The PDK used here is IHP SG13G2 with a modified .lib file: the timing, capacitance and power values were changed, while the .lef, .gds and wire RC files are unchanged. All results below are for the modified .lib, and differ from what the original PDK gives.

===== config.mk =====
export PLATFORM = ihp-sg13g2
export DESIGN_NAME = uart_tx_mmio
export DESIGN_NICKNAME = d
export VERILOG_FILES = /design/src/rtl/uart_tx_mmio.sv
export SDC_FILE = /design/constraint.sdc
export NUM_CORES = 1
export LEC_CHECK = 0
export ABC_AREA = 1
export BUFFER_PORTS_ARGS = -buffer_cell sg13g2_buf_2
export CAP_MARGIN = 20
export CORE_ASPECT_RATIO = 1.1
export CORE_MARGIN = 35
export CORE_UTILIZATION = 40
export CTS_CLUSTER_DIAMETER = 60
export DETAILED_ROUTE_END_ITERATION = 8
export LIB_FILES = /design/modified/sg13g2_stdcell_typ_1p20V_25C.lib
export PLACE_DENSITY = 0.69
export REMOVE_ABC_BUFFERS = 1
export SYNTH_ARGS = -nofsm -noshare
export SYNTH_HDL_FRONTEND = slang
export SYNTH_SLANG_ARGS = --single-unit

===== constraint.sdc =====
create_clock -name clk -period 2.4 [get_ports clk]
set_clock_uncertainty 0.05 [all_clocks]
set_input_delay 0.24 -clock clk [delete_from_list [all_inputs] [get_ports clk]]
set_output_delay 0.24 -clock clk [all_outputs]
set_load 0.05 [all_outputs]

===== src/rtl/uart_tx_mmio.sv =====
// Memory-mapped 8N1 UART transmitter with a byte FIFO, programmable baud divisor
// and registered one-cycle read data for the core's synchronous memory port.
module uart_tx_mmio #(
  parameter int                 REG_LEN     = 32,
  parameter logic [REG_LEN-1:0] BASE_ADDR   = 32'h8000_0000,
  parameter int                 FIFO_DEPTH  = 8,
  parameter logic [15:0]        DEFAULT_DIV = 16'd434
) (
  input  logic               clk,
  input  logic               rst,
  input  logic [REG_LEN-1:0] addr,
  input  logic [REG_LEN-1:0] wdata,
  input  logic               we,
  input  logic [3:0]         be,
  output logic [REG_LEN-1:0] rdata,
  output logic               txd,
  output logic               irq
);

  localparam int PW = $clog2(FIFO_DEPTH);
  localparam int CW = PW + 1;

  typedef enum logic [1:0] {IDLE, START, DATA, STOP} state_t;

  state_t           state;
  logic [7:0]       fifo_mem [FIFO_DEPTH];
  logic [PW-1:0]    wr_ptr;
  logic [PW-1:0]    rd_ptr;
  logic [CW-1:0]    count;
  logic [CW-1:0]    count_next;
  logic             overflow;
  logic [15:0]      div;
  logic [15:0]      div_wr;
  logic [15:0]      tick;
  logic [2:0]       bit_cnt;
  logic [7:0]       shreg;

  logic             hit;
  logic [1:0]       offset;
  logic             wr_data;
  logic             wr_div;
  logic             clr_ovf;
  logic             fifo_full;
  logic             fifo_empty;
  logic             bit_end;
  logic             pop;
  logic             push;
  logic             drop;
  logic             idle_next;
  logic [REG_LEN-1:0] status_word;
  logic             unused_bits;

  assign hit     = (addr[REG_LEN-1:4] == BASE_ADDR[REG_LEN-1:4]);
  assign offset  = addr[3:2];
  assign wr_data = hit && we && (offset == 2'd0) && be[0];
  assign clr_ovf = hit && we && (offset == 2'd1) && be[0] && wdata[3];
  assign wr_div  = hit && we && (offset == 2'd2) && (be[0] || be[1]);

  assign unused_bits = ^{addr[1:0], wdata[REG_LEN-1:16], be[3:2]};

  assign fifo_full  = (count == CW'(FIFO_DEPTH));
  assign fifo_empty = (count == '0);

  // A bit period ends on the cycle the tick counter has run down to zero.
  assign bit_end = (state != IDLE) && (tick == '0);

  // The shifter takes a byte either from idle or straight out of a stop bit.
  assign pop  = !fifo_empty && ((state == IDLE) || ((state == STOP) && bit_end));
  assign push = wr_data && (!fifo_full || pop);
  assign drop = wr_data && fifo_full && !pop;

  assign idle_next = !pop && ((state == IDLE) || ((state == STOP) && bit_end));

  // NOTE: every variable assigned in always_comb gets a default first so no latch is inferred.
  always_comb begin
    count_next = count;
    if (push && !pop) begin
      count_next = count + 1'b1;
    end else if (pop && !push) begin
      count_next = count - 1'b1;
    end
  end

  always_comb begin
    div_wr = div;
    if (be[0]) div_wr[7:0]  = wdata[7:0];
    if (be[1]) div_wr[15:8] = wdata[15:8];
  end

  always_comb begin
    status_word       = '0;
    status_word[0]    = fifo_full;
    status_word[1]    = fifo_empty;
    status_word[2]    = (state != IDLE);
    status_word[3]    = overflow;
    status_word[11:8] = 4'(count);
  end

  // Reads sample pre-write register state, so a same-cycle write is not visible.
  always_ff @(posedge clk) begin
    if (rst) begin
      rdata <= '0;
    end else if (!hit) begin
      rdata <= '0;
    end else begin
      case (offset)
        2'd1:    rdata <= status_word;
        2'd2:    rdata <= REG_LEN'(div);
        default: rdata <= '0;
      endcase
    end
  end

  // NOTE: FIFO storage is deliberately not reset; the pointers and count define which entries are valid.
  always_ff @(posedge clk) begin
    if (push) begin
      fifo_mem[wr_ptr] <= wdata[7:0];
    end
  end

  // NOTE: sequential state uses non-blocking assignments only, so every register sees pre-edge values.
  always_ff @(posedge clk) begin
    if (rst) begin
      wr_ptr   <= '0;
      rd_ptr   <= '0;
      count    <= '0;
      overflow <= 1'b0;
    end else begin
      if (push) wr_ptr <= wr_ptr + 1'b1;
      if (pop)  rd_ptr <= rd_ptr + 1'b1;
      count <= count_next;
      if (drop) begin
        overflow <= 1'b1;
      end else if (clr_ovf) begin
        overflow <= 1'b0;
      end
    end
  end

  always_ff @(posedge clk) begin
    if (rst) begin
      div <= DEFAULT_DIV;
    end else if (wr_div) begin
      div <= (div_wr == '0) ? 16'd1 : div_wr;
    end
  end

  // Transmit FSM; the divisor is only sampled at bit starts, so DIV writes apply at the next boundary.
  always_ff @(posedge clk) begin
    if (rst) begin
      state   <= IDLE;
      txd     <= 1'b1;
      irq     <= 1'b1;
      tick    <= '0;
      bit_cnt <= '0;
      shreg   <= '0;
    end else begin
      irq <= (count_next == '0) && idle_next;
      case (state)
        IDLE: begin
          if (pop) begin
            shreg <= fifo_mem[rd_ptr];
            state <= START;
            txd   <= 1'b0;
            tick  <= div - 1'b1;
          end
        end
        START: begin
          if (bit_end) begin
            state   <= DATA;
            txd     <= shreg[0];
            shreg   <= {1'b0, shreg[7:1]};
            bit_cnt <= '0;
            tick    <= div - 1'b1;
          end else begin
            tick <= tick - 1'b1;
          end
        end
        DATA: begin
          if (bit_end) begin
            tick <= div - 1'b1;
            if (bit_cnt == 3'd7) begin
              state <= STOP;
              txd   <= 1'b1;
            end else begin
              bit_cnt <= bit_cnt + 1'b1;
              txd     <= shreg[0];
              shreg   <= {1'b0, shreg[7:1]};
            end
          end else begin
            tick <= tick - 1'b1;
          end
        end
        STOP: begin
          if (bit_end) begin
            if (pop) begin
              shreg <= fifo_mem[rd_ptr];
              state <= START;
              txd   <= 1'b0;
              tick  <= div - 1'b1;
            end else begin
              state <= IDLE;
              txd   <= 1'b1;
            end
          end else begin
            tick <= tick - 1'b1;
          end
        end
        default: state <= IDLE;
      endcase
    end
  end

endmodule


===== ihp-sg13g2_excerpts/config.mk =====
# Excerpt of ihp-sg13g2/config.mk
# The design's config.mk overrides what is set with ?=.
export DONT_USE_CELLS += \
sg13g2_lgcp_1 \
sg13g2_sighold \
sg13g2_slgcp_1 \
sg13g2_dfrbp_2
export CORE_MARGIN ?= 17.5
export PLACE_DENSITY ?= 0.65
export MIN_ROUTING_LAYER    ?= Metal2
export MAX_ROUTING_LAYER    ?= Metal5

===== ihp-sg13g2_excerpts/tech.lef =====
# Excerpt of ihp-sg13g2/lef/sg13g2_tech.lef
LAYER Metal2
  TYPE ROUTING ;
  DIRECTION VERTICAL ;
  PITCH 0.48 ;
  WIDTH 0.20 ;
END Metal2
LAYER Metal3
  TYPE ROUTING ;
  DIRECTION HORIZONTAL ;
  PITCH 0.42 ;
  WIDTH 0.20 ;
END Metal3
LAYER Metal4
  TYPE ROUTING ;
  DIRECTION VERTICAL ;
  PITCH 0.48 ;
  WIDTH 0.20 ;
END Metal4
LAYER Metal5
  TYPE ROUTING ;
  DIRECTION HORIZONTAL ;
  PITCH 0.42 ;
  WIDTH 0.20 ;
END Metal5
# Excerpt of ihp-sg13g2/lef/sg13g2_stdcell.lef
SITE CoreSite
  CLASS CORE ;
  SIZE 0.48 BY 3.78 ;
END CoreSite

===== ihp-sg13g2_excerpts/setRC.tcl =====
# Excerpt of ihp-sg13g2/setRC.tcl
# Resistance in kohm and capacitance in pF, per um of wire. Final timing uses extracted values instead.
set_layer_rc -layer Metal2 -resistance 2.53519E-03 -capacitance 1.69121E-04
set_layer_rc -layer Metal3 -resistance 1.54329E-03 -capacitance 1.82832E-04
set_layer_rc -layer Metal4 -resistance 6.31424E-04 -capacitance 1.66454E-04
set_layer_rc -layer Metal5 -resistance 6.84051E-04 -capacitance 8.57431E-05
set_wire_rc -signal -resistance 2.07259E-03 -capacitance 1.73072E-04
set_wire_rc -clock -resistance 2.48603E-03 -capacitance 1.44812E-04

===== ihp-sg13g2_excerpts/modified/cells.lib =====
/* modified .lib (not the original values) */
/* Excerpt of the modified library that the flow read. It holds, for a selection of cell families,
   the type with the most total area after synthesis (run 1). Some cells of the worst setup path
   after layout (run 1) are included. Some of that path's arcs have their delay table, with only the
   index points near the path's slews and loads. Further tables are examples, with their first few
   index points only. Other cells, attributes and tables are omitted. */
/* /design/modified/sg13g2_stdcell_typ_1p20V_25C.lib (modified) */
library (sg13g2_stdcell_typ_1p20V_25C) {
  delay_model : table_lookup;
  capacitive_load_unit (1,pf);
  leakage_power_unit : "1pW";
  time_unit : "1ns";
  voltage_unit : "1V";
  input_threshold_pct_fall : 50;
  input_threshold_pct_rise : 50;
  nom_voltage : 1.2;
  output_threshold_pct_fall : 50;
  output_threshold_pct_rise : 50;
  slew_lower_threshold_pct_fall : 20;
  slew_lower_threshold_pct_rise : 20;
  slew_upper_threshold_pct_fall : 80;
  slew_upper_threshold_pct_rise : 80;
  power_lut_template (POWER_7x7ds1) {
    variable_1 : input_transition_time;
    variable_2 : total_output_net_capacitance;
  }
  lu_table_template (TIMING_DELAY_7x7ds1) {
    variable_1 : input_net_transition;
    variable_2 : total_output_net_capacitance;
  }
  power_lut_template (passive_POWER_7x1ds1) {
    variable_1 : input_transition_time;
  }
  cell (sg13g2_a21oi_1) {
    area : 9.072;
    cell_leakage_power : 74.41;
    pin (Y) {
      direction : "output";
      function : "!((A1*A2)+B1)";
      internal_power () {
        related_pin : "B1";
        rise_power (POWER_7x7ds1) {
          index_1 ("0.0186, 0.0966, 0.174");
          index_2 ("0.001, 0.0234, 0.039");
          values ( \
            "0.00194021, 0.00232732, 0.00229161", \
            "0.00188878, 0.00211201, 0.00215356", \
            "0.00202201, 0.00204578, 0.00209726" \
          );
        }
      }
    }
    pin (A1) {
      direction : "input";
      capacitance : 0.00286322;
    }
    pin (A2) {
      direction : "input";
      capacitance : 0.00289702;
    }
    pin (B1) {
      direction : "input";
      capacitance : 0.00273438;
    }
  }
  cell (sg13g2_a21oi_2) {
    area : 14.5152;
    pin (Y) {
      direction : "output";
      function : "!((A1*A2)+B1)";
      timing () {
        related_pin : "A2";
        timing_sense : negative_unate;
        timing_type : combinational;
        cell_rise (TIMING_DELAY_7x7ds1) {
          index_1 ("0.0186, 0.0966, 0.174");
          index_2 ("0.001, 0.0468");
          values ( \
            "0.0479357, 0.17458", \
            "0.0738357, 0.205725", \
            "0.088863, 0.23189" \
          );
        }
      }
    }
    pin (A1) {
      direction : "input";
      capacitance : 0.00552239;
    }
    pin (A2) {
      direction : "input";
      capacitance : 0.00577627;
    }
    pin (B1) {
      direction : "input";
      capacitance : 0.0053581;
    }
  }
  cell (sg13g2_and3_1) {
    area : 12.7008;
    cell_leakage_power : 156.928;
    pin (X) {
      direction : "output";
      function : "(A*B*C)";
      timing () {
        related_pin : "A";
        timing_sense : positive_unate;
        timing_type : combinational;
        cell_rise (TIMING_DELAY_7x7ds1) {
          index_1 ("0.0186, 0.0966, 0.174");
          index_2 ("0.001, 0.0234");
          values ( \
            "0.122265, 0.225091", \
            "0.165512, 0.269032", \
            "0.196995, 0.302603" \
          );
        }
      }
    }
    pin (A) {
      direction : "input";
      capacitance : 0.00263715;
    }
    pin (B) {
      direction : "input";
      capacitance : 0.00261499;
    }
    pin (C) {
      direction : "input";
      capacitance : 0.00262338;
    }
  }
  cell (sg13g2_buf_1) {
    area : 7.2576;
    cell_leakage_power : 97.079;
    pin (X) {
      direction : "output";
      function : "A";
    }
    pin (A) {
      direction : "input";
      capacitance : 0.0028066;
    }
  }
  cell (sg13g2_buf_2) {
    area : 9.072;
    pin (X) {
      direction : "output";
      function : "A";
      timing () {
        related_pin : "A";
        timing_sense : positive_unate;
        timing_type : combinational;
        cell_fall (TIMING_DELAY_7x7ds1) {
          index_1 ("0.0186, 0.0966, 0.174, 0.3294, 0.6408");
          index_2 ("0.001, 0.0468");
          values ( \
            "0.0549429, 0.110311", \
            "0.0875958, 0.144134", \
            "0.109064, 0.167316", \
            "0.139351, 0.201885", \
            "0.180332, 0.250699" \
          );
        }
      }
    }
    pin (A) {
      direction : "input";
      capacitance : 0.00324788;
    }
  }
  cell (sg13g2_dfrbpq_1) {
    area : 48.9888;
    cell_leakage_power : 495.201;
    pin (Q) {
      direction : "output";
      function : "IQ";
      timing () {
        related_pin : "CLK";
        timing_sense : non_unate;
        timing_type : rising_edge;
        cell_fall (TIMING_DELAY_7x7ds1) {
          index_1 ("0.0186, 0.0966");
          index_2 ("0.001, 0.0234, 0.039");
          values ( \
            "0.118799, 0.161021, 0.187673", \
            "0.147758, 0.190077, 0.216834" \
          );
        }
      }
    }
    pin (CLK) {
      direction : "input";
      capacitance : 0.00368367;
      internal_power () {
        rise_power (passive_POWER_7x1ds1) {
          index_1 ("0.0186, 0.0966, 0.174");
          values ( \
            "0.0117096, 0.0113001, 0.0113281" \
          );
        }
      }
    }
    pin (D) {
      direction : "input";
      capacitance : 0.00188809;
    }
    pin (RESET_B) {
      direction : "input";
      capacitance : 0.00676526;
    }
    ff (IQ,IQN) {
      clear : "RESET_B'";
      clocked_on : "CLK";
      next_state : "D";
    }
  }
  cell (sg13g2_inv_1) {
    area : 5.4432;
    cell_leakage_power : 51.6626;
    pin (Y) {
      direction : "output";
      function : "!(A)";
      timing () {
        related_pin : "A";
        timing_sense : negative_unate;
        timing_type : combinational;
        cell_rise (TIMING_DELAY_7x7ds1) {
          index_1 ("0.0186, 0.0966, 0.174");
          index_2 ("0.001, 0.0234");
          values ( \
            "0.024472, 0.101027", \
            "0.0474017, 0.151581", \
            "0.0588566, 0.191626" \
          );
        }
      }
    }
    pin (A) {
      direction : "input";
      capacitance : 0.00372769;
    }
  }
  cell (sg13g2_mux2_1) {
    area : 18.144;
    cell_leakage_power : 157.657;
    pin (X) {
      direction : "output";
      function : "(!S*A0)+(S*A1)";
      timing () {
        related_pin : "A0";
        timing_sense : positive_unate;
        timing_type : combinational;
        cell_rise (TIMING_DELAY_7x7ds1) {
          index_1 ("0.0186, 0.0966, 0.174");
          index_2 ("0.001, 0.0234");
          values ( \
            "0.0552114, 0.104564", \
            "0.0800298, 0.129615", \
            "0.0969185, 0.147128" \
          );
        }
      }
    }
    pin (A0) {
      direction : "input";
      capacitance : 0.00250249;
    }
    pin (A1) {
      direction : "input";
      capacitance : 0.00259615;
    }
    pin (S) {
      direction : "input";
      capacitance : 0.00454528;
    }
  }
  cell (sg13g2_nand2_1) {
    area : 7.2576;
    cell_leakage_power : 70.6837;
    pin (Y) {
      direction : "output";
      function : "!(A*B)";
    }
    pin (A) {
      direction : "input";
      capacitance : 0.00386715;
    }
    pin (B) {
      direction : "input";
      capacitance : 0.00399068;
    }
  }
  cell (sg13g2_nand3_1) {
    area : 9.072;
    pin (Y) {
      direction : "output";
      function : "!(A*B*C)";
      timing () {
        related_pin : "A";
        timing_sense : negative_unate;
        timing_type : combinational;
        cell_fall (TIMING_DELAY_7x7ds1) {
          index_1 ("0.0186, 0.0966, 0.174");
          index_2 ("0.001, 0.0234, 0.039");
          values ( \
            "0.0439296, 0.180243, 0.273306", \
            "0.0694206, 0.217081, 0.310674", \
            "0.0856332, 0.252329, 0.347774" \
          );
        }
      }
    }
    pin (A) {
      direction : "input";
      capacitance : 0.00385889;
    }
    pin (B) {
      direction : "input";
      capacitance : 0.00403272;
    }
    pin (C) {
      direction : "input";
      capacitance : 0.00399209;
    }
  }
  cell (sg13g2_nor2_1) {
    area : 7.2576;
    cell_leakage_power : 78.7773;
    pin (Y) {
      direction : "output";
      function : "!(A+B)";
    }
    pin (A) {
      direction : "input";
      capacitance : 0.00361841;
    }
    pin (B) {
      direction : "input";
      capacitance : 0.00347368;
    }
  }
  cell (sg13g2_nor2_2) {
    area : 10.8864;
    pin (Y) {
      direction : "output";
      function : "!(A+B)";
      timing () {
        related_pin : "B";
        timing_sense : negative_unate;
        timing_type : combinational;
        cell_rise (TIMING_DELAY_7x7ds1) {
          index_1 ("0.0186, 0.0966");
          index_2 ("0.001, 0.0234");
          values ( \
            "0.0298185, 0.0953445", \
            "0.0495215, 0.127912" \
          );
        }
      }
    }
    pin (A) {
      direction : "input";
      capacitance : 0.00690595;
    }
    pin (B) {
      direction : "input";
      capacitance : 0.00666914;
    }
  }
  cell (sg13g2_nor2b_2) {
    area : 12.7008;
    pin (Y) {
      direction : "output";
      function : "!(A+!B_N)";
      timing () {
        related_pin : "A";
        timing_sense : negative_unate;
        timing_type : combinational;
        cell_fall (TIMING_DELAY_7x7ds1) {
          index_1 ("0.0966, 0.174, 0.3294");
          index_2 ("0.001, 0.0468, 0.078");
          values ( \
            "0.0377237, 0.117516, 0.154969", \
            "0.0474444, 0.150869, 0.194638", \
            "0.0593952, 0.200879, 0.256722" \
          );
        }
      }
    }
    pin (A) {
      direction : "input";
      capacitance : 0.00674926;
    }
    pin (B_N) {
      direction : "input";
      capacitance : 0.00318976;
    }
  }
  cell (sg13g2_o21ai_1) {
    area : 9.072;
    cell_leakage_power : 89.9144;
    pin (Y) {
      direction : "output";
      function : "!((A1+A2)*B1)";
      timing () {
        related_pin : "A2";
        timing_sense : negative_unate;
        timing_type : combinational;
        cell_rise (TIMING_DELAY_7x7ds1) {
          index_1 ("0.0186, 0.0966");
          index_2 ("0.001, 0.0234");
          values ( \
            "0.0736896, 0.272619", \
            "0.110751, 0.31751" \
          );
        }
      }
      internal_power () {
        related_pin : "B1";
        rise_power (POWER_7x7ds1) {
          index_1 ("0.0186, 0.0966, 0.174");
          index_2 ("0.001, 0.0234, 0.039");
          values ( \
            "0.00281361, 0.00366683, 0.00365417", \
            "0.00255881, 0.0032747, 0.00333945", \
            "0.00280515, 0.00303438, 0.00326091" \
          );
        }
      }
    }
    pin (A1) {
      direction : "input";
      capacitance : 0.00448416;
    }
    pin (A2) {
      direction : "input";
      capacitance : 0.004443;
    }
    pin (B1) {
      direction : "input";
      capacitance : 0.00426881;
    }
  }
  cell (sg13g2_or4_1) {
    area : 14.5152;
    cell_leakage_power : 126.591;
    pin (X) {
      direction : "output";
      function : "(A+B+C+D)";
      timing () {
        related_pin : "A";
        timing_sense : positive_unate;
        timing_type : combinational;
        cell_rise (TIMING_DELAY_7x7ds1) {
          index_1 ("0.0186, 0.0966, 0.174");
          index_2 ("0.001, 0.0234, 0.039");
          values ( \
            "0.062146, 0.126216, 0.166866", \
            "0.10178, 0.165709, 0.206373", \
            "0.129167, 0.194232, 0.234748" \
          );
        }
      }
    }
    pin (A) {
      direction : "input";
      capacitance : 0.002769;
    }
    pin (B) {
      direction : "input";
      capacitance : 0.00267195;
    }
    pin (C) {
      direction : "input";
      capacitance : 0.0026369;
    }
    pin (D) {
      direction : "input";
      capacitance : 0.00254905;
    }
  }
  cell (sg13g2_tiehi) {
    area : 7.2576;
    cell_leakage_power : 37.1623;
    pin (L_HI) {
      direction : "output";
      function : "1";
    }
  }
  cell (sg13g2_xnor2_1) {
    area : 14.5152;
    cell_leakage_power : 112.965;
    pin (Y) {
      direction : "output";
      function : "!(A^B)";
      timing () {
        related_pin : "A";
        timing_sense : non_unate;
        timing_type : combinational;
        cell_rise (TIMING_DELAY_7x7ds1) {
          index_1 ("0.0186, 0.0966, 0.174");
          index_2 ("0.001, 0.0234, 0.039");
          values ( \
            "0.0669072, 0.22929, 0.339907", \
            "0.100783, 0.268857, 0.379921", \
            "0.121828, 0.303031, 0.415055" \
          );
        }
      }
    }
    pin (A) {
      direction : "input";
      capacitance : 0.0059591;
    }
    pin (B) {
      direction : "input";
      capacitance : 0.00539361;
    }
  }
}

(results with the modified .lib)
# The excerpt's cells in the synthesized netlist (run 1)
# lib_cell count total_area_um2
set synth_cell_usage {}
lappend synth_cell_usage {dfrbpq_1 141 6907.4}
lappend synth_cell_usage {a21oi_1 130 1179.4}
lappend synth_cell_usage {o21ai_1 118 1070.5}
lappend synth_cell_usage {nor2_1 122 885.4}
lappend synth_cell_usage {nand2_1 108 783.8}
lappend synth_cell_usage {inv_1 115 626.0}
lappend synth_cell_usage {buf_1 44 319.3}
lappend synth_cell_usage {xnor2_1 13 188.7}
lappend synth_cell_usage {nand3_1 12 108.9}
lappend synth_cell_usage {or4_1 6 87.1}
lappend synth_cell_usage {buf_2 6 54.4}
lappend synth_cell_usage {nor2b_2 3 38.1}
lappend synth_cell_usage {mux2_1 2 36.3}
lappend synth_cell_usage {nor2_2 3 32.7}
lappend synth_cell_usage {a21oi_2 1 14.5}
lappend synth_cell_usage {and3_1 1 12.7}
lappend synth_cell_usage {tiehi 1 7.3}
lappend synth_cell_usage {{types not in the excerpt (19)} 109 1200.2}
lappend synth_cell_usage {total 935 13552.6}

# Cell delays on the worst setup path of the routed design (run 1)
# With extracted wires. A load is pins plus wire; the timer also models wire resistance, so a delay can differ from the table's value at that load.
dict set report layout_path_start {
  path_type {register to register}
  launch_clock_arrival_ns 0.3592
}
# lib_cell pins edges wire_delay_in_ns input_slew_ns fanout load_pF arc_delay_ns
set layout_path_arcs {}
lappend layout_path_arcs {dfrbpq_1 CLK->Q rise->fall 0.0000 0.0233 4 0.0228 0.1615}
lappend layout_path_arcs {nor2_2 A->Y fall->rise 0.0002 0.0591 3 0.0163 0.0956}
lappend layout_path_arcs {nand4_1 A->Y rise->fall 0.0001 0.0818 1 0.0041 0.1038}
lappend layout_path_arcs {buf_2 A->X fall->fall 0.0000 0.0893 2 0.0128 0.0990}
lappend layout_path_arcs {nor3_2 A->Y fall->rise 0.0002 0.0303 3 0.0132 0.1230}
lappend layout_path_arcs {nand4_1 B->Y rise->fall 0.0002 0.1135 1 0.0041 0.1267}
lappend layout_path_arcs {buf_2 A->X fall->fall 0.0000 0.0902 2 0.0150 0.1020}
lappend layout_path_arcs {nor3_2 C->Y fall->rise 0.0002 0.0330 3 0.0169 0.1180}
lappend layout_path_arcs {nand4_1 B->Y rise->fall 0.0003 0.1317 1 0.0052 0.1414}
lappend layout_path_arcs {buf_2 A->X fall->fall 0.0000 0.1034 2 0.0146 0.1061}
lappend layout_path_arcs {a21oi_2 A2->Y fall->rise 0.0003 0.0329 3 0.0313 0.1368}
lappend layout_path_arcs {nor2b_2 A->Y rise->fall 0.0007 0.1482 4 0.0225 0.0888}
lappend layout_path_arcs {nor2_2 B->Y fall->rise 0.0002 0.0642 2 0.0139 0.0834}
lappend layout_path_arcs {nand3_1 A->Y rise->fall 0.0002 0.0755 4 0.0275 0.2314}
lappend layout_path_arcs {buf_2 A->X fall->fall 0.0005 0.2443 8 0.0434 0.1776}
lappend layout_path_arcs {o21ai_1 A2->Y fall->rise 0.0008 0.0757 1 0.0063 0.1496}
dict set report layout_path_end {
  t_arrival_ns 2.4080
  required_ns 2.5893
  setup_slack_ns 0.1814
}

(results with the modified .lib)
==> metrics.md, run 1 <==
| Metric | Value |
|---|---|
| Sum of net half-perimeters after detailed placement | about 22 mm |
| Sequence of cells on the critical path | nor2_2 > nand4_1 > buf_2 > nor3_2 > nand4_1 > buf_2 > nor3_2 > nand4_1 > buf_2 > a21oi_2 > nor2b_2 > nor2_2 > nand3_1 > buf_2 > o21ai_1 |
| Achievable frequency | around 450 MHz |
| Power density over cell area | 488 nW/um2 |
| Number of max-fanout violations in the final report | 1 |
| TritonCTS Buffers | between 40 and 50 |
| Type of the most critical hold path | in2reg |
| Portion of the clock cycle consumed by the worst path in the final layout | 0.924 |
| Crit-path max cell delay | between 0.2 and 0.25 ns |
| Initial standard-cell utilization of the core | 0.409 |
| Launch instance of the worst register-to-register path | tick[0]$_SDFF_PP0_ |
| Max_cap viols | 0 |
| Startpoint kind of the worst setup timing path | flip-flop |
| Via count of the first global-routing pass | between 6k and 7k |
| Proportion of synthesized area in mux cells | 0.00268 |
| Total number of vias | ~6.8k |
| Post-synthesis area per instance | between 10 and 15 um2 |
| Combined global-route utilization of all metal layers | 0.0576 |
| Final count of negative-setup-slack endpoints | 0 |
| Vias per Instance | around 5.4 |
| Number of cell instances on the worst register-to-register path | 15 |
| Xor/xnor share of the synthesized area | 0.0161 |
| Worst path arrival time | between 2 and 2.5 ns |
| DRT iter0 DRCs | 375 |
| Overall die area | between 60,000 and 70,000 um2 |
| Final hold viol count | 0 |
| Setup ws final | about 0.18 ns |
| Area growth, synth to finish | 26.2% |
| Clock Pin Slew Worst Setup and Hold Paths | about 0.020 ns |
| Internal power | roughly 6.3 mW |
| Instance count along the most critical hold path | 3 |
| Overflow left after global routing | 0 |
| Net total in the final layout | between 1k and 1.5k |
| Outcome | finished with violations |
| Setup slack on the worst flop-to-flop path | between 0.15 and 0.2 ns |
| Wire length after detailed routing | ~28 mm |
| Final sum of negative setup slack | 0 ns |
| Width of the die | around 250 um |
| Cell Area, Placed | about 15,000 um2 |
| Data required time at the worst endpoint | between 2 and 3 ns |
| Instance count of the mapped netlist | between 900 and 1k |
| Pwr Total | about 8.3 mW |
| Critical path class | reg2reg |
| Max clock buf depth | 3 |
| Core area | roughly 33,000 um2 |
| Number of register bits inferred by synthesis | ~140 |
| Clk sink count | ~140 |
| Element type at the critical path end | flip-flop |
| CTS root buffer | sg13g2_buf_8 |
| Port Buffer Count | between 60 and 70 |
| Post-detailed-route DRC marker count | 0 |
| Worst slew slack as a fraction of its limit | 0.869 |
| Pin slew with the least headroom to its limit | roughly 0.33 ns |
| Net switching power | roughly 2.1 mW |
| Largest family of logic cells by synthesized area | compound AO/OA/AOI/OAI gates |
| Number of levels in the clock H-tree | 5 |
| Placement Setup Slack | slightly above 0.09 ns |
| Vert. Die Dim | between 200 and 300 um |
| Number of library cell types mapped by synthesis | 36 |
| Warning count from the yosys run | 1 |
| Pin count of the biggest net entering global routing | 17 |
| Leading cell types in the layout, fill and taps excluded | sg13g2_dfrbpq_1 (141), sg13g2_tiehi (141), sg13g2_a21oi_1 (130), sg13g2_inv_1 (128), sg13g2_nor2_1 (119) |
| VDD IR-drop max | 0.00993 V |
| First-pass detailed-route iteration total | 4 |
| Number of inserted diodes | 0 |
| TritonCTS clock tree | done |
| Part of the Yosys area used for sequential elements | 0.510 |
| Violated checks | fanout limit |
| Source of the worst hold timing path | wdata[0] |
| Min-Delay Endpoint | fifo_mem[5][0]$_DFFE_PP_ |
| Antenna violations before repair | 0 |
| Util after Layout | 0.516 |
| End of the worst register-to-register path | fifo_mem[0][3]$_DFFE_PP_ |
| Standard cell with the maximum stage delay on the critical path | sg13g2_nand3_1 |
| Ys flop type | sg13g2_dfrbpq_1 |
| Clock latency at the later pin of the worst-skew pair | approximately 0.36 ns |
| Final max-slew violation count | 0 |
| Design area | around 17,000 um2 |
| Cell area after synthesis | between 10,000 and 15,000 um2 |
| Tap cell instance count | 0 |
| First-pass GRT wire length | ~43 mm |
| Number of nets with antenna violations after routing | 0 |
| Fill cells | about 1.9k |
| Biggest fanout along the worst timing path | 8 |
| RePlAce Congestion | 0.533 |
| Switching Share | 0.250 |
| Synthesized-area fraction occupied by and/or/nand/nor cells | 0.191 |
| Share of the synthesized area in compound gates (AO/OA/AOI/OAI) | 0.193 |
| Final Critical Period | between 2 and 2.5 ns |
| Clk pwr share | 0.381 |
| Most Frequent Cell on Critical Path | sg13g2_buf_2 |
| Io pins | ~110 |
| Logic gate share of total power | 0.182 |
| DR WL/cell | approximately 23 um |
| Number of placement rows | 50 |
| Sequential cell fraction of total power | 0.437 |
| Leakage dissipation | ~740 nW |
| Share of post-route cells with drive strength above 1 | 0.123 |
per-layer routing:
| metal | routed length [um] | vias up | GRT usage |
|---|---|---|---|
| Metal4 | 653 | 0 | 0 |
| Metal1 | - | 3653 | - |
| Metal2 | 14900 | 3011 | 0.141 |
| Metal3 | 12700 | 101 | 0.0943 |
| Metal5 | 0 | - | 0 |
through the flow:
step                      hold slack [ns]  instances
after floorplan                     0.175       1031
after CTS                         0.00561       1237
after detailed placement            0.190       1171
final                              0.0158       1251
after global placement              0.188       1171
after global routing             0.000314       1251
layout make-up:
class | instances | area, um2 | share of cell area
tie | 157 | 1140 | 0.0666
multi-input combinational | 615 | 5480 | 0.320
clock inverter | 13 | 70.8 | 0.00414
sequential | 141 | 6910 | 0.404
clock buffer | 49 | 1500 | 0.0880
timing repair buffer | 158 | 1350 | 0.0788
inverter | 118 | 651 | 0.0381
registers in the layout (all words and copies together), names as in the netlist, named ones only:
name and cells:
fifo_mem 64, div 16, rdata 16, tick 16, shreg 8, count 4
bit_cnt 3, rd_ptr 3, wr_ptr 3, state 2, irq 1, overflow 1
txd 1
synthesized netlist by cell type (4+ instances only):
cell type | instances | area share
sg13g2_buf_2 | 6 | 0.0040
sg13g2_a21oi_1 | 130 | 0.087
sg13g2_nand2b_1 | 6 | 0.0040
sg13g2_buf_4 | 7 | 0.0075
sg13g2_buf_1 | 44 | 0.024
sg13g2_nor2b_1 | 6 | 0.0040
sg13g2_nor2_1 | 122 | 0.065
sg13g2_nand2_1 | 108 | 0.058
sg13g2_dfrbpq_1 | 141 | 0.51
sg13g2_xnor2_1 | 13 | 0.014
sg13g2_nand3_1 | 12 | 0.0080
sg13g2_o21ai_1 | 118 | 0.079
sg13g2_nor4_1 | 6 | 0.0048
sg13g2_nor3_1 | 23 | 0.015
sg13g2_a22oi_1 | 26 | 0.021
sg13g2_inv_1 | 115 | 0.046
sg13g2_or4_1 | 6 | 0.0064
sg13g2_nand4_1 | 12 | 0.0096
sg13g2_a21o_1 | 4 | 0.0037
critical path: cells and delay by family, from the launching register on:
kind	cells	cell delay, ns
simple gates	9	1.11
flops	1	0.16
buf+inv	4	0.49
compound gates	2	0.29
how the worst max path moves through the flow:
| stage | from | to | slack [ns] | cells past startpoint |
|---|---|---|---|---|
| global placement | tick[0]$_SDFF_PP0_ | fifo_mem[6][6]$_DFFE_PP_ | 0.15 | 12 |
| CTS | div[0]$_SDFFE_PP0P_ | tick[15]$_SDFF_PP0_ | 0.08 | 18 |
| finish | tick[0]$_SDFF_PP0_ | fifo_mem[0][3]$_DFFE_PP_ | 0.18 | 15 |
| floorplan | tick[0]$_SDFF_PP0_ | fifo_mem[0][0]$_DFFE_PP_ | -0.02 | 11 |
| detailed placement | div[0]$_SDFFE_PP0P_ | tick[15]$_SDFF_PP0_ | 0.09 | 18 |
| global route | tick[0]$_SDFF_PP0_ | fifo_mem[6][7]$_DFFE_PP_ | -0.04 | 17 |
power by group through the flow:
stage / sequential [mW] / clock [mW] / combinational [mW]
3_3_place_gp: 3.67 / 0 / 1.41
6_report: 3.65 / 3.18 / 1.52
2_1_floorplan: 3.67 / 0 / 0.982
4_1_cts: 3.64 / 3.20 / 1.44
3_5_place_dp: 3.67 / 0 / 1.43
5_1_grt: 3.66 / 3.33 / 1.69
kinds of logic (layout without fill, tap and decap cells):
logic type / Yosys count / after routing
mux: 2 / 2
xor+xnor: 15 / 15
buf+inv: 177 / 338
flops: 141 / 141
compound gates: 280 / 280
other cells: 2 / 157
simple gates: 318 / 318
repair_timing:
item / CTS / global route
endpoints found under the setup margin: 0 / 79
setup buffers: 0 / 14
hold endpoints to repair: 7 / 0
hold buffers: 4 / 0
resized for setup: 0 / 9
(Power assumes the default switching activity.)
==> inputs of run 2 (changes only) <==
--- a/config.mk
+++ b/config.mk
@@ -6,15 +6,15 @@
 export NUM_CORES = 1
 export LEC_CHECK = 0
 export ABC_AREA = 1
-export BUFFER_PORTS_ARGS = -buffer_cell sg13g2_buf_2
 export CAP_MARGIN = 20
 export CORE_ASPECT_RATIO = 1.1
 export CORE_MARGIN = 35
 export CORE_UTILIZATION = 40
 export CTS_CLUSTER_DIAMETER = 60
 export DETAILED_ROUTE_END_ITERATION = 8
+export DONT_BUFFER_PORTS = 1
 export LIB_FILES = /design/modified/sg13g2_stdcell_typ_1p20V_25C.lib
-export PLACE_DENSITY = 0.69
+export PLACE_DENSITY = 0.65
 export REMOVE_ABC_BUFFERS = 1
 export SYNTH_ARGS = -nofsm -noshare
 export SYNTH_HDL_FRONTEND = slang
(results with the modified .lib)
==> metrics.md, run 2 (synthesis gave the netlist of run 1 again) <==
| Metric | Value |
|---|---|
| Outcome | finished with violations |
| Violated checks | fanout limit |
| Vert. Die Dim | 263 um |
| Share of post-route cells with drive strength above 1 | 0.0764 |
| Setup slack on the worst flop-to-flop path | ~0.11 ns |
| First-pass GRT wire length | approximately 43 mm |
| Portion of the clock cycle consumed by the worst path in the final layout | 0.954 |
| Min-Delay Endpoint | fifo_mem[7][6]$_DFFE_PP_ |
| Clk sink count | approximately 140 |
| TritonCTS clock tree | done |
| Initial standard-cell utilization of the core | 0.409 |
| Final Critical Period | 2.29 ns |
| Via count of the first global-routing pass | around 6.5k |
| Number of cell instances on the worst register-to-register path | 15 |
| First-pass detailed-route iteration total | 4 |
| Io pins | around 110 |
| Clock latency at the later pin of the worst-skew pair | 0.36 ns |
| Port Buffer Count | 0 |
| RePlAce Congestion | between 0.5 and 0.6 |
| Max clock buf depth | 3 |
| Leakage dissipation | approximately 760 nW |
| Data required time at the worst endpoint | 2.59 ns |
| Core area | roughly 33,000 um2 |
| TritonCTS Buffers | around 50 |
| Overflow left after global routing | 0 |
| Launch instance of the worst register-to-register path | tick[0]$_SDFF_PP0_ |
| Worst slew slack as a fraction of its limit | 0.861 |
| Number of nets with antenna violations after routing | 0 |
| Final count of negative-setup-slack endpoints | 0 |
| Total number of vias | roughly 6.5k |
| Antenna violations before repair | 0 |
| Worst path arrival time | approximately 2.5 ns |
| Wire length after detailed routing | about 29 mm |
| Pin slew with the least headroom to its limit | 0.349 ns |
| Width of the die | 246 um |
| Cell Count, Final, Fillers Out | 1,184 |
| DRT iter0 DRCs | approximately 420 |
| Clock Pin Slew Worst Setup and Hold Paths | about 0.030 ns |
| Biggest fanout along the worst timing path | 7 |
| Leading cell types in the layout, fill and taps excluded | sg13g2_dfrbpq_1 (141), sg13g2_tiehi (141), sg13g2_a21oi_1 (130), sg13g2_inv_1 (128), sg13g2_nor2_1 (119) |
| Number of max-fanout violations in the final report | 1 |
| End of the worst register-to-register path | fifo_mem[6][0]$_DFFE_PP_ |
| Post-detailed-route DRC marker count | 0 |
| Area growth, synth to finish | 22.3% |
| DR WL/cell | roughly 24 um |
| Type of the most critical hold path | in2reg |
| Element type at the critical path end | flip-flop |
| Net total in the final layout | ~1.2k |
| Number of placement rows | 50 |
| Sum of net half-perimeters after detailed placement | about 22 mm |
| Achievable frequency | between 400 and 500 MHz |
| Register name with the most flops | fifo_mem |
| Final max-slew violation count | 0 |
| Vias per Instance | between 5 and 6 |
| Number of levels in the clock H-tree | 5 |
| Tap cell instance count | 0 |
| Pin count of the biggest net entering global routing | between 40 and 50 |
| Overall die area | between 60,000 and 70,000 um2 |
| Instance count along the most critical hold path | 2 |
| Startpoint kind of the worst setup timing path | flip-flop |
| Final hold viol count | 0 |
| Power density over cell area | around 500 nW/um2 |
| Max_cap viols | 0 |
| Critical path class | reg2reg |
| Worst Hold Slack | 0.0395 ns |
| CTS root buffer | sg13g2_buf_8 |
| Combined global-route utilization of all metal layers | 0.0579 |
| VDD IR-drop max | between 0.009 and 0.01 V |
| Source of the worst hold timing path | wdata[6] |
| Number of flip-flops under the largest register name | between 60 and 70 |
| Placed cell count | 1,090 |
-- run 2: where the power goes --
part	switching, mW	total, mW	internal (mW)
Clock	1.03	3.18	2.14
Sequential	0.115	3.67	3.55
Combinational	0.928	1.47	0.541
Total	2.08	8.32	6.24
-- run 2: repair_timing --
action / CTS / global route
resized for setup: 0 / 8
endpoints found under the setup margin: 0 / 58
hold buffers: 10 / 0
endpoints found under the hold margin: 65 / 0
setup buffers: 0 / 9
-- run 2: through the flow --
step	cell area, um2	utilization	setup slack, ns	TNS, ns	total power [mW]
finish	16600	0.500	0.111	0	8.32
global route	16500	0.500	-0.0298	-0.0340	8.63
detailed placement	14600	0.442	0.0654	0	5.05
CTS	16400	0.494	0.0348	0	8.25
floorplan	14200	-	-0.0209	-0.194	4.65
global placement	14600	0.442	0.124	0	5.03
-- run 2: layout make-up --
class,instances,area (um2)
clock inverter,13,70.8
inverter,118,651
fill,1950,16500
clock buffer,49,1500
sequential,141,6910
timing repair buffer,85,787
antenna,6,32.7
multi-input combinational,615,5480
tie,157,1140
-- run 2: critical path, stage by stage (launching register included) --
cell,delay (ns)
sg13g2_dfrbpq_1,0.16
sg13g2_nor2_2,0.09
sg13g2_nand4_1,0.12
sg13g2_buf_2,0.11
sg13g2_nor3_2,0.12
sg13g2_nand4_1,0.13
sg13g2_buf_1,0.10
sg13g2_nor3_2,0.12
sg13g2_nand4_1,0.19
sg13g2_a21oi_2,0.14
sg13g2_buf_8,0.09
sg13g2_nor2b_2,0.05
sg13g2_nor2b_1,0.14
sg13g2_nand3b_1,0.21
sg13g2_buf_2,0.16
sg13g2_o21ai_1,0.17
-- run 2: worst max path at each step --
stage	from	endpoint	cells after the start
after global routing	tick[0]$_SDFF_PP0_	fifo_mem[6][0]$_DFFE_PP_	15
after floorplan	tick[0]$_SDFF_PP0_	fifo_mem[0][0]$_DFFE_PP_	11
after CTS	tick[0]$_SDFF_PP0_	fifo_mem[0][3]$_DFFE_PP_	12
after global placement	tick[0]$_SDFF_PP0_	fifo_mem[4][3]$_DFFE_PP_	13
final	tick[0]$_SDFF_PP0_	fifo_mem[6][0]$_DFFE_PP_	15
after detailed placement	tick[0]$_SDFF_PP0_	fifo_mem[0][3]$_DFFE_PP_	12
-- run 2: metal layers --
metal / routed length (um) / GRT usage
Metal2: 15000 / 0.141
Metal3: 13000 / 0.0949
Metal4: 579 / 0
Metal5: 40 / 0
==> inputs of run 3 (changes only) <==
--- a/config.mk
+++ b/config.mk
@@ -13,6 +13,7 @@
 export CTS_CLUSTER_DIAMETER = 60
 export DETAILED_ROUTE_END_ITERATION = 8
 export DONT_BUFFER_PORTS = 1
+export HOLD_SLACK_MARGIN = 0.08
 export LIB_FILES = /design/modified/sg13g2_stdcell_typ_1p20V_25C.lib
 export PLACE_DENSITY = 0.65
 export REMOVE_ABC_BUFFERS = 1
==> constraint.sdc (replaced) <==
create_clock -name clk -period 2.8 [get_ports clk]
set_clock_uncertainty 0.05 [all_clocks]
set_input_delay 0.28 -clock clk [delete_from_list [all_inputs] [get_ports clk]]
set_output_delay 0.28 -clock clk [all_outputs]
set_load 0.05 [all_outputs]
(results with the modified .lib)
==> metrics.md, run 3 (synthesis gave the netlist of run 1 again) <==
| Metric | Value |
|---|---|
| Overflow left after global routing | 0 |
| Pin slew with the least headroom to its limit | 0.372 ns |
| Startpoint kind of the worst setup timing path | flip-flop |
| Net total in the final layout | 1,234 |
| Data required time at the worst endpoint | 3.00 ns |
| Antenna violations before repair | 0 |
| Share of post-route cells with drive strength above 1 | 0.0605 |
| First-pass detailed-route iteration total | 4 |
| Type of the most critical hold path | in2reg |
| Power density over cell area | 427 nW/um2 |
| Core area | ~33,000 um2 |
| CTS root buffer | sg13g2_buf_8 |
| Unrepaired setup endpoints after global routing | false |
| Combined global-route utilization of all metal layers | 0.0581 |
| Violated checks | fanout limit |
| Number of flip-flops under the largest register name | 64 |
| Post-detailed-route DRC marker count | 0 |
| Initial standard-cell utilization of the core | 0.409 |
| Sequential cell fraction of total power | 0.446 |
| Max_cap viols | 0 |
| DR WL/cell | 24.7 um |
| Total number of vias | 6,616 |
| Pin count of the biggest net entering global routing | 49 |
| Crit-path max cell delay | 0.28 ns |
| Standard cell with the maximum stage delay on the critical path | sg13g2_nand3_1 |
| Vert. Die Dim | 263 um |
| Final count of negative-setup-slack endpoints | 0 |
| TritonCTS clock tree | done |
| Vias per Instance | between 5 and 6 |
| Number of max-fanout violations in the final report | 1 |
| Width of the die | 246 um |
| Clock latency at the later pin of the worst-skew pair | 0.36 ns |
| Internal power | 5.29 mW |
| Overall die area | ~65,000 um2 |
| Number of placement rows | 50 |
| Final hold viol count | 0 |
| Final max-slew violation count | 0 |
| Source of the worst hold timing path | wdata[1] |
| Element type at the critical path end | flip-flop |
| Portion of the clock cycle consumed by the worst path in the final layout | 0.921 |
| Setup crit start | tick[0]$_SDFF_PP0_ |
| Switching Share | 0.249 |
| Util after Layout | 0.498 |
| Outcome | finished with violations |
| Clock Pin Slew Worst Setup and Hold Paths | approximately 0.030 ns |
| Leakage dissipation | ~760 nW |
| Critical path class | reg2reg |
| Worst path top cell family by delay | simple AND/OR/NAND/NOR gates |
| Final Critical Period | about 2.6 ns |
| Number of buffers and inverters on the critical path | 2 |
| Most Frequent Cell on Critical Path | sg13g2_nand4_1 |
| VDD IR-drop max | roughly 0.0088 V |
| Area growth, synth to finish | 21.7% |
| Clk sink count | roughly 140 |
| Worst slew slack as a fraction of its limit | 0.851 |
| Io pins | about 110 |
| Achievable frequency | 388 MHz |
| Tap cell instance count | 0 |
| Biggest fanout along the worst timing path | 8 |
| RePlAce Congestion | 0.539 |
| Number of inserted diodes | 0 |
| Max clock buf depth | 3 |
| Net switching power | ~1.8 mW |
| Pwr Total | about 7.0 mW |
| Port Buffer Count | 0 |
| Sum of net half-perimeters after detailed placement | 21.4 mm |
| Number of levels in the clock H-tree | 5 |
| Final sum of negative setup slack | 0 ns |
| Sequence of cells on the critical path | nor2_2 > nand4_1 > nor3_2 > nand4_1 > buf_1 > nor3_2 > nand4_1 > a21oi_2 > nor2b_2 > nor2_2 > nand3_1 > buf_1 > o21ai_1 |
| TritonCTS Buffers | around 50 |
| Wire length after detailed routing | around 29 mm |
| Via count of the first global-routing pass | around 6.5k |
| First-pass GRT wire length | approximately 44 mm |
| Worst path arrival time | around 2.8 ns |
| Register name with the most flops | fifo_mem |
| Logic gate share of total power | 0.169 |
| Launch instance of the worst register-to-register path | tick[0]$_SDFF_PP0_ |
| Leading cell types in the layout, fill and taps excluded | sg13g2_dfrbpq_1 (141), sg13g2_tiehi (141), sg13g2_a21oi_1 (130), sg13g2_inv_1 (128), sg13g2_nor2_1 (122) |
| Clk pwr share | 0.385 |
| DRT iter0 DRCs | between 300 and 400 |
| Number of nets with antenna violations after routing | 0 |
## run 3: power groups by stage
stage | Clock (mW) | Combinational (mW) | Sequential (mW)
6_report | 2.71 | 1.19 | 3.14
5_1_grt | 2.84 | 1.32 | 3.16
4_1_cts | 2.74 | 1.16 | 3.15
3_5_place_dp | 0 | 1.12 | 3.17
3_3_place_gp | 0 | 1.10 | 3.17
2_1_floorplan | 0 | 0.842 | 3.15
## run 3: timing repair
action	4_1_cts	5_1_grt
gates resized for setup	0	1
setup buffers	0	4
endpoints found under the hold margin	72	1
setup endpoints to repair	0	15
hold buffers	17	1
## run 3: final cells by class
type,instances,area [um2]
clock buffers,49,1500
clock inverters,13,70.8
fillers,1948,16600
inverters,118,651
multi-input cells,615,5460
flip-flops and latches,141,6910
tie cells,157,1140
repair buffers,81,758
## run 3: metrics by stage
stage / worst slack (ns) / area, um2 / hold WS, ns / std cells
global placement: 0.327 / 14500 / 0.185 / 1082
CTS: 0.196 / 16400 / 0.0802 / 1161
global route: 0.0232 / 16500 / 0.0866 / 1174
floorplan: 0.379 / 14200 / 0.175 / 1031
finish: 0.222 / 16500 / 0.0904 / 1174
detailed placement: 0.264 / 14500 / 0.188 / 1082
## run 3: path summary, 6_finish.rpt
| kind | cells after the start | slack (ns) | endpoint |
|---|---|---|---|
| hold / removal | 2 | 0.09 | fifo_mem[7][1]$_DFFE_PP_ |
| setup reg to reg | 13 | 0.22 | fifo_mem[0][5]$_DFFE_PP_ |
| setup / recovery | 13 | 0.22 | fifo_mem[0][5]$_DFFE_PP_ |
| hold reg to reg | 1 | 0.20 | fifo_mem[5][7]$_DFFE_PP_ |
## run 3: per-layer routing
metal	global-route usage	up-vias	wire length (um)	part of all wire
Metal2	0.146	2966	15200	0.52
Metal3	0.0925	146	13000	0.45
Metal1	-	3504	-	-
Metal5	0	-	0	0
Metal4	0	0	887	0.031
## run 3: worst register-to-register path, stage delays in order (launching register included)
cell and delay, ns:
sg13g2_dfrbpq_1 0.16, sg13g2_nor2_2 0.10, sg13g2_nand4_1 0.20, sg13g2_nor3_2 0.17, sg13g2_nand4_1 0.17, sg13g2_buf_1 0.12
sg13g2_nor3_2 0.13, sg13g2_nand4_1 0.21, sg13g2_a21oi_2 0.24, sg13g2_nor2b_2 0.11, sg13g2_nor2_2 0.16, sg13g2_nand3_1 0.28
sg13g2_buf_1 0.21, sg13g2_o21ai_1 0.17
